File: src/rtl/stack_sequencer.sv
// Stack-machine command sequencer: expands one accepted command into stack ops
// (binary ALU ops run as POP then REPLACE) and cross-checks the stack's status.
module stack_sequencer #(
    parameter int WIDTH = 8,
    parameter int DEPTH = 1
) (
    input  logic             clk,
    input  logic             reset,
    input  logic             cmd_valid,
    output logic             cmd_ready,
    input  logic [2:0]       cmd_op,
    input  logic [WIDTH-1:0] cmd_imm,
    output logic [1:0]       stk_op,
    output logic [WIDTH-1:0] stk_data,
    input  logic [WIDTH-1:0] stk_tos,
    input  logic [1:0]       stk_status,
    output logic             done,
    output logic [1:0]       err,
    output logic [DEPTH:0]   depth
);

    typedef enum logic [2:0] {
        CMD_PUSHI, CMD_DROP, CMD_ADD, CMD_SUB, CMD_AND, CMD_OR, CMD_XOR, CMD_EQZ
    } cmd_e;

    typedef enum logic [1:0] {OP_NONE, OP_PUSH, OP_POP, OP_REPLACE} stk_op_e;

    typedef enum logic [2:0] {S_IDLE, S_ERR, S_POP, S_GETA, S_ISSUE, S_CHECK} state_e;

    localparam logic [1:0]     ST_NONE  = 2'd0;
    localparam logic [1:0]     ST_EMPTY = 2'd1;
    localparam logic [DEPTH:0] CAPACITY = '1;
    localparam logic [DEPTH:0] ONE      = (DEPTH+1)'(1);
    localparam logic [DEPTH:0] TWO      = (DEPTH+1)'(2);

    state_e           state, next_state;
    cmd_e             op_reg;
    cmd_e             op_in;
    logic [WIDTH-1:0] b_reg;
    logic [WIDTH-1:0] alu_result;
    logic [1:0]       err_code;
    logic             exp_empty;
    logic             accept;
    logic             legal;
    logic             binary;

    assign op_in  = cmd_e'(cmd_op);
    assign accept = (state == S_IDLE) && cmd_valid;

    always_comb begin
        legal  = 1'b0;
        binary = 1'b0;
        case (op_in)
            CMD_PUSHI:         legal = (depth != CAPACITY);
            CMD_DROP, CMD_EQZ: legal = (depth >= ONE);
            default: begin
                legal  = (depth >= TWO);
                binary = 1'b1;
            end
        endcase
    end

    // A is the deeper operand, now on top after the POP; B was captured at accept
    always_comb begin
        alu_result = '0;
        case (op_reg)
            CMD_ADD: alu_result = stk_tos + b_reg;
            CMD_SUB: alu_result = stk_tos - b_reg;
            CMD_AND: alu_result = stk_tos & b_reg;
            CMD_OR:  alu_result = stk_tos | b_reg;
            CMD_XOR: alu_result = stk_tos ^ b_reg;
            default: alu_result = '0;
        endcase
    end

    always_ff @(posedge clk or negedge reset) begin
        if (!reset) state <= S_IDLE;
        else        state <= next_state;
    end

    always_comb begin
        next_state = state;
        case (state)
            S_IDLE: begin
                if (accept) begin
                    if (!legal)      next_state = S_ERR;
                    else if (binary) next_state = S_POP;
                    else             next_state = S_ISSUE;
                end
            end
            S_ERR:   next_state = S_IDLE;
            S_POP:   next_state = S_GETA;
            S_GETA:  next_state = S_ISSUE;
            S_ISSUE: next_state = S_CHECK;
            S_CHECK: next_state = S_IDLE;
            default: next_state = S_IDLE;
        endcase
    end

    always_comb begin
        cmd_ready = (state == S_IDLE);
        done      = 1'b0;
        err       = 2'd0;
        case (state)
            S_ERR: err = err_code;
            S_CHECK: begin
                if (stk_status == (exp_empty ? ST_EMPTY : ST_NONE)) done = 1'b1;
                else                                                 err  = 2'd3;
            end
            default: ;
        endcase
    end

    // stk_op is loaded one edge ahead so it is live during POP/ISSUE states
    always_ff @(posedge clk or negedge reset) begin
        if (!reset) begin
            stk_op    <= OP_NONE;
            stk_data  <= '0;
            depth     <= '0;
            op_reg    <= CMD_PUSHI;
            b_reg     <= '0;
            err_code  <= 2'd0;
            exp_empty <= 1'b0;
        end else begin
            stk_op <= OP_NONE;
            case (state)
                S_IDLE: begin
                    if (accept) begin
                        op_reg    <= op_in;
                        b_reg     <= stk_tos;
                        exp_empty <= 1'b0;
                        err_code  <= (op_in == CMD_PUSHI) ? 2'd2 : 2'd1;
                        if (legal) begin
                            case (op_in)
                                CMD_PUSHI: begin
                                    stk_op   <= OP_PUSH;
                                    stk_data <= cmd_imm;
                                    depth    <= depth + ONE;
                                end
                                CMD_DROP: begin
                                    stk_op    <= OP_POP;
                                    depth     <= depth - ONE;
                                    exp_empty <= (depth == ONE);
                                end
                                CMD_EQZ: begin
                                    stk_op   <= OP_REPLACE;
                                    stk_data <= WIDTH'(stk_tos == '0);
                                end
                                default: begin
                                    stk_op <= OP_POP;
                                    depth  <= depth - ONE;
                                end
                            endcase
                        end
                    end
                end
                S_GETA: begin
                    stk_op   <= OP_REPLACE;
                    stk_data <= alu_result;
                end
                default: ;
            endcase
        end
    end

endmodule
File: config.mk
export PLATFORM = ihp-sg13g2
export DESIGN_NAME = stack_sequencer
export DESIGN_NICKNAME = d
export VERILOG_FILES = /design/src/rtl/stack_sequencer.sv
export SDC_FILE = /design/constraint.sdc
export NUM_CORES = 1
export LEC_CHECK = 0
export ABC_AREA = 0
export BUFFER_PORTS_ARGS = -buffer_cell sg13g2_buf_2
export CAP_MARGIN = 40
export CORE_AREA = 18 18 120 123
export DETAILED_ROUTE_END_ITERATION = 8
export DIE_AREA = 0 0 138 141
export PLACE_DENSITY_LB_ADDON = 0.08
export SLEW_MARGIN = 20
export SYNTH_ARGS = -nofsm -noshare
export SYNTH_HDL_FRONTEND = slang
export SYNTH_SLANG_ARGS = --single-unit
File: constraint.sdc
create_clock -name clk -period 1.6 [get_ports clk]
set_input_delay 0.08 -clock clk [delete_from_list [all_inputs] [get_ports clk]]
set_output_delay 0.08 -clock clk [all_outputs]
set_load 0.01 [all_outputs]
==> out/metrics.cfg, run 1 <==
[outcome]
run_status=complete, no violations

[yosys]
yosysSeqAreaShare=0.312
netlist-cell-type-count=29
synth.cell_area_um2=4560
mappedNetlistNets=364
synth_comb_area_leader=simple AND/OR/NAND/NOR gates
synth_cells=340
yosys.area_share.simple=0.239
synth-warning-count=1
synth_compound_area_frac=0.231
synth_area_per_cell_um2=13.4
synth.area.top_cells=sg13g2_dfrbpq_1, sg13g2_o21ai_1, sg13g2_xnor2_1
synthFlopType=sg13g2_dfrbpq_1
cell_type_with_the_largest_total_area_after_synthesis=sg13g2_dfrbpq_1
synth_seq_cells=29
post_synth_mux_area_share=0.0597
synth_top_area_share=0.312
area_share_of_xor_xnor_cells_in_the_synthesized_design=0.0828

[floorplanning]
die-area_um2=19500
placement_rows=27
core_area_um2=10400
initial_core_util=0.439
tap-cell-count=0
top_level_ports=40
die_w_um=138
height_of_the_die_um=141

[sta]
timing.clock.skew_ps=4.91
slew_violations=0
min_period_over_period=0.946
setup_repair_after_global_routing_missed_its_margin=true
timing.final.hold_violations=0
setup_viol=0
fmax_mhz=661
fin_hold_ws_ps=80.3
worst_pin_slew_ps=245
min_period_ps=1510
drv_fanout=0
slew_headroom=0.902

[clocking]
cts_root_buf=sg13g2_buf_4
cts_hold_buffers=0
numCtsBuffers=9
cts_htree_levels=3
maximum_clock_path_buffer_count=2
clkTransAtPathRegs_ps=40
clkSinkCount=29
worst_skew_pair.late_latency_ps=220
tritoncts=done

[min_path]
worst_hold_startpoint=cmd_op[0]
timing.hold.worst.class=in -> reg
hold-path-cell-count=3
whs_endpoint=exp_empty$_DFFE_PN0P_

[finish]
final_cell_mix=sg13g2_buf_1, sg13g2_buf_2, sg13g2_o21ai_1
nNetsFinal=437
antennaDiodeCount=0
final_cell_count_no_fill=414
mostFrequentLayoutCell=sg13g2_buf_1
post_route_cells_drive_above_1_share=0.135
area.growth.synth_to_final_pct=14.8

[critical_path]
endpoint_kind=flop
timing.reg2reg.setup_slack_ps=90
required_ps=1710
end_of_the_worst_register_to_register_path=stk_data[6]$_DFFE_PN0P_
r2r.worst_path.cells=8
timing.critical_path.from_type=flop
critical_path_peak_fanout=5
worstReg2RegStart=b_reg[0]$_DFFE_PN0P_
worstPathArrival_ps=1620
path_class=reg -> reg

[power]
power.ir.vdd_worst_mv=5.57
totalPowerFinal_mw=4.24
power_density_nw_per_um2=810
total_leakage_power_nw=341

[global_routing]
initial_antenna_violation_count=0
first_global_vias=2664
grt_use_total=0.0746
largest_net_degree_at_the_start_of_global_routing=9
leftover_overflow_at_the_end_of_global_routing=0
global_route_wire_length_before_repair_mm=16.5

[drt]
drt-wirelength-per-cell_um=24.9
postRouteAntennaNets=0
postRouteWirelength_mm=10.3
wl_metal3_mm=4.95
detailroute.via_count=2606
routed-wl-metal4_um=254
number_of_design_rule_violations_left_after_detail_routing=0
drt-pass1-iter-count=4
detail_route.vias_per_cell=6.29
wirelength_metal2_mm=5.13
drt_first_iter_violations=215

[placed_design]
buffer_ports.inserted=39
detailedPlacementHpwl_mm=8.22
finalWeightedCongestion=0.493
cell_count_after_placement=395

[job]
total_of_max_cap_violations=0

routing by layer:
layer,share of wire,GRT usage
Metal5,0,0
Metal4,0.025,0
Metal3,0.48,0.126
Metal2,0.50,0.179
how the worst max path moves through the flow:
stage                          from  depth (start not counted)  slack [ps]                 endpoint
2_1_floorplan  b_reg[1]$_DFFE_PN0P_                          9          70  stk_data[6]$_DFFE_PN0P_
3_3_place_gp   b_reg[0]$_DFFE_PN0P_                          9          90  stk_data[6]$_DFFE_PN0P_
3_5_place_dp   b_reg[1]$_DFFE_PN0P_                          7          50  stk_data[6]$_DFFE_PN0P_
4_1_cts        b_reg[1]$_DFFE_PN0P_                          7          40  stk_data[6]$_DFFE_PN0P_
5_1_grt        b_reg[0]$_DFFE_PN0P_                          8         -30  stk_data[6]$_DFFE_PN0P_
6_report       b_reg[0]$_DFFE_PN0P_                          8          90  stk_data[6]$_DFFE_PN0P_
area by class of cell:
class	count	area, µm²
clock buffer	9	131
inverter	20	109
timing repair buffer	91	764
fill	655	5150
multi-input combinational	262	2790
clock inverter	3	16.3
sequential	29	1420
through the flow:
step	setup TNS, ps	setup slack (ps)	instance area, µm²	util
after global routing	-37.6	-33.6	5230	0.504
after detailed placement	0	53.1	5010	0.483
after CTS	0	44.4	5160	0.497
after floorplan	0	72.1	4560	-
after global placement	0	93.3	5010	0.483
final	0	86.1	5230	0.504
logic make-up (layout without fill, tap and decap cells):
| family | count (synthesis) | after routing |
|---|---|---|
| AO/OA/AOI/OAI | 102 | 102 |
| AND/OR/NAND/NOR | 119 | 119 |
| multiplexers | 15 | 15 |
| buffers and inverters | 49 | 123 |
| flip-flops | 29 | 29 |
| XOR/XNOR | 26 | 26 |
power by group:
part	switching (mW)	internal (mW)	total [mW]
Sequential	0.182	1.39	1.57
Clock	0.188	0.211	0.400
Combinational	1.21	1.06	2.27
Total	1.58	2.66	4.24
Yosys cell counts, types with 2 or more instances:
cell / instances
sg13g2_nand4_1: 8
sg13g2_nor4_1: 4
sg13g2_and3_1: 4
sg13g2_o21ai_1: 39
sg13g2_nor2b_1: 6
sg13g2_inv_1: 20
sg13g2_a21o_1: 11
sg13g2_nor2_1: 16
sg13g2_or4_1: 2
sg13g2_or3_1: 3
sg13g2_and2_1: 8
sg13g2_dfrbpq_1: 29
sg13g2_nor3_1: 12
sg13g2_nand2b_1: 11
sg13g2_a21oi_1: 32
sg13g2_buf_1: 25
sg13g2_mux2_1: 15
sg13g2_nand3_1: 10
sg13g2_xnor2_1: 22
sg13g2_xor2_1: 4
sg13g2_nand3b_1: 5
sg13g2_buf_2: 2
sg13g2_a221oi_1: 14
sg13g2_nand2_1: 23
sg13g2_a22oi_1: 6
sg13g2_or2_1: 6
critical path, stage by stage (launching register included):
cell,delay (ps)
sg13g2_dfrbpq_2,190
sg13g2_or4_1,260
sg13g2_o21ai_1,180
sg13g2_xnor2_1,190
sg13g2_buf_1,110
sg13g2_o21ai_1,50
sg13g2_a221oi_1,160
sg13g2_xnor2_1,130
sg13g2_a21o_1,120
repair_timing:
action | CTS | global route
resized for setup | 0 | 5
setup buffers | 0 | 7
hold endpoints to repair | 0 | 0
setup endpoints to repair | 0 | 4
Power figures use the tool's default switching activity.
==> run 2, diff against run 1 <==
--- a/config.mk
+++ b/config.mk
@@ -11,6 +11,7 @@
 export CORE_AREA = 18 18 120 123
 export DETAILED_ROUTE_END_ITERATION = 8
 export DIE_AREA = 0 0 138 141
+export MAX_ROUTING_LAYER = Metal4
 export PLACE_DENSITY_LB_ADDON = 0.08
 export SLEW_MARGIN = 20
 export SYNTH_ARGS = -nofsm -noshare
==> run 2 against run 1 <==
First-iteration DRC count fell by 7.0%. Non-clock buffer count unchanged. Hold slack improved by 1.1 ps. Register-to-register slack gained 20 ps. Cell area about the same. Clock power hardly changed. Via count shrank 0.12%. Final cell count unchanged.
==> out/metrics.cfg, run 2 (synthesis gave the netlist of run 1 again) <==
[outcome]
run_status=complete, no violations

[finish]
antennaDiodeCount=0  ; unchanged
multiInputGateArea_um2=2790  ; unchanged
nNetsFinal=437  ; unchanged
post-route-cell-area_um2=5230  ; about the same
final_cell_mix=sg13g2_buf_1, sg13g2_buf_2, sg13g2_o21ai_1
post_route_cells_drive_above_1_share=0.133  ; -0.00242
area.growth.synth_to_final_pct=14.8  ; about the same
finish.utilization=0.504  ; about the same
mostFrequentLayoutCell=sg13g2_buf_1
filler_cell_count=652  ; -0.46%
flip_flop_and_latch_area_um2=1420  ; -0.13%

[drt]
drt-pass1-iter-count=4  ; unchanged
drt_first_iter_violations=200  ; -7.0%
postRouteWirelength_mm=10.3  ; -0.53%
detail_route.vias_per_cell=6.29  ; -0.12%
number_of_design_rule_violations_left_after_detail_routing=0  ; unchanged
detailroute.via_count=2603  ; -0.12%
postRouteAntennaNets=0  ; unchanged
drt-wirelength-per-cell_um=24.8  ; -0.53%

[placed_design]
detailedPlacementHpwl_mm=8.22  ; unchanged
finalWeightedCongestion=0.609  ; +24%
buffer_ports.inserted=39  ; unchanged
placedInstanceArea_um2=5010  ; unchanged

[clocking]
worst_skew_pair.late_latency_ps=220  ; about the same
numCtsBuffers=9  ; unchanged
cts_htree_levels=3  ; unchanged
tritoncts=done
clkSinkCount=29  ; unchanged
cts_root_buf=sg13g2_buf_4
maximum_clock_path_buffer_count=2  ; unchanged
cts_hold_buffers=0  ; unchanged
clkTransAtPathRegs_ps=40  ; about the same

[min_path]
whs_endpoint=exp_empty$_DFFE_PN0P_
worst_hold_startpoint=cmd_op[0]
hold-path-cell-count=3  ; unchanged
timing.hold.worst.class=in -> reg

[critical_path]
path_class=reg -> reg
end_of_the_worst_register_to_register_path=stk_data[6]$_DFFE_PN0P_
worstPathArrival_ps=1600  ; -20 ps
required_ps=1710  ; about the same
timing.critical_path.from_type=flop
endpoint_kind=flop
worstReg2RegStart=b_reg[0]$_DFFE_PN0P_
timing.reg2reg.setup_slack_ps=100  ; +20 ps
r2r.worst_path.cells=8  ; unchanged
critical_path_peak_fanout=4  ; -1

[floorplanning]
placement_rows=27  ; unchanged
core_area_um2=10400  ; unchanged
die_w_um=138  ; unchanged
initial_core_util=0.439  ; unchanged
height_of_the_die_um=141  ; unchanged
tap-cell-count=0  ; unchanged
die-area_um2=19500  ; unchanged
top_level_ports=40  ; unchanged

[global_routing]
global_route_wire_length_before_repair_mm=16.5  ; +0.18%
leftover_overflow_at_the_end_of_global_routing=0  ; unchanged
first_global_vias=2676  ; +0.45%
largest_net_degree_at_the_start_of_global_routing=9  ; unchanged
grt_use_total=0.104  ; +0.0297
initial_antenna_violation_count=0  ; unchanged

[power]
cellInternalPower_mw=2.65  ; -0.14%
power_density_nw_per_um2=809  ; -0.18%
share_clk_of_total_power=0.095  ; about the same
power_frac_seq=0.369  ; about the same
combPwrFrac=0.536  ; about the same
power.ir.vdd_worst_mv=5.56  ; -0.13%
switching_share=0.373  ; -0.000524
total_leakage_power_nw=342  ; +0.21%
totalPowerFinal_mw=4.23  ; -0.22%
power_switching_mw=1.58  ; -0.36%

[sta]
timing.final.hold_violations=0  ; unchanged
fmax_mhz=669  ; +1.2%
worst_pin_slew_ps=256  ; +10.4 ps
min_period_over_period=0.935  ; -0.0113
slew_violations=0  ; unchanged
slew_headroom=0.898  ; -0.00414
drv_fanout=0  ; unchanged
fin_hold_ws_ps=81.4  ; +1.10 ps
min_period_ps=1500  ; -18.0 ps
setup_viol=0  ; unchanged
timing.clock.skew_ps=4.58  ; -0.330 ps

[job]
total_of_max_cap_violations=0  ; unchanged

==> run 2: cell count changes in the layout (fill, tap and decap cells not counted) <==
| cell | change |
|---|---|
| sg13g2_dfrbpq_2 | -1 |
| sg13g2_dfrbpq_1 | +1 |
==> run 2: how the worst max path moves through the flow <==
stage,end,startpoint,cells after the start
floorplan,stk_data[6]$_DFFE_PN0P_,b_reg[1]$_DFFE_PN0P_,9
global placement,stk_data[6]$_DFFE_PN0P_,b_reg[0]$_DFFE_PN0P_,9
detailed placement,stk_data[6]$_DFFE_PN0P_,b_reg[1]$_DFFE_PN0P_,7
CTS,stk_data[6]$_DFFE_PN0P_,b_reg[1]$_DFFE_PN0P_,7
global route,stk_data[6]$_DFFE_PN0P_,b_reg[0]$_DFFE_PN0P_,7
finish,stk_data[6]$_DFFE_PN0P_,b_reg[0]$_DFFE_PN0P_,8
==> run 2: metrics by stage <==
step / cells / setup slack, ps / TNS (ps)
finish: 414 / 104 / 0
floorplan: 340 / 72.1 / 0
detailed placement: 395 / 53.1 / 0
CTS: 407 / 44.4 / 0
global placement: 395 / 93.3 / 0
global route: 414 / -22.6 / -22.6
==> run 2: metal layers <==
| layer | global-route usage | vias to the layer above | wire length [µm] |
|---|---|---|---|
| Metal1 | - | 1369 | - |
| Metal3 | 0.126 | 54 | 4890 |
| Metal2 | 0.178 | 1180 | 5110 |
| Metal4 | 0 | 0 | 269 |
| Metal5 | - | - | 0 |
==> run 2: critical path, stage by stage, from the launching register on <==
cell	delay (ps)
sg13g2_dfrbpq_1	190
sg13g2_or4_1	250
sg13g2_o21ai_1	170
sg13g2_xnor2_1	190
sg13g2_buf_1	110
sg13g2_o21ai_1	50
sg13g2_a221oi_1	170
sg13g2_xnor2_1	130
sg13g2_a21o_1	110
==> run 2: area by class of cell <==
class,count,share of cell area
multi-input combinational,262,0.534
clock buffer,9,0.0250
timing repair buffer,91,0.146
sequential,29,0.271
inverter,20,0.0208
clock inverter,3,0.00312
==> run 2: power groups by stage <==
| stage | Combinational (mW) | Sequential, mW | Clock [mW] |
|---|---|---|---|
| CTS | 2.16 | 1.56 | 0.406 |
| global placement | 2.13 | 1.57 | 0 |
| global route | 2.52 | 1.60 | 0.434 |
| floorplan | 1.61 | 1.52 | 0 |
| detailed placement | 2.15 | 1.57 | 0 |
| finish | 2.27 | 1.56 | 0.400 |
==> run 2: what timing repair did <==
| item | CTS | global route |
|---|---|---|
| gates resized for setup | 0 | 4 |
| setup endpoints to repair | 0 | 4 |
| setup buffers | 0 | 7 |
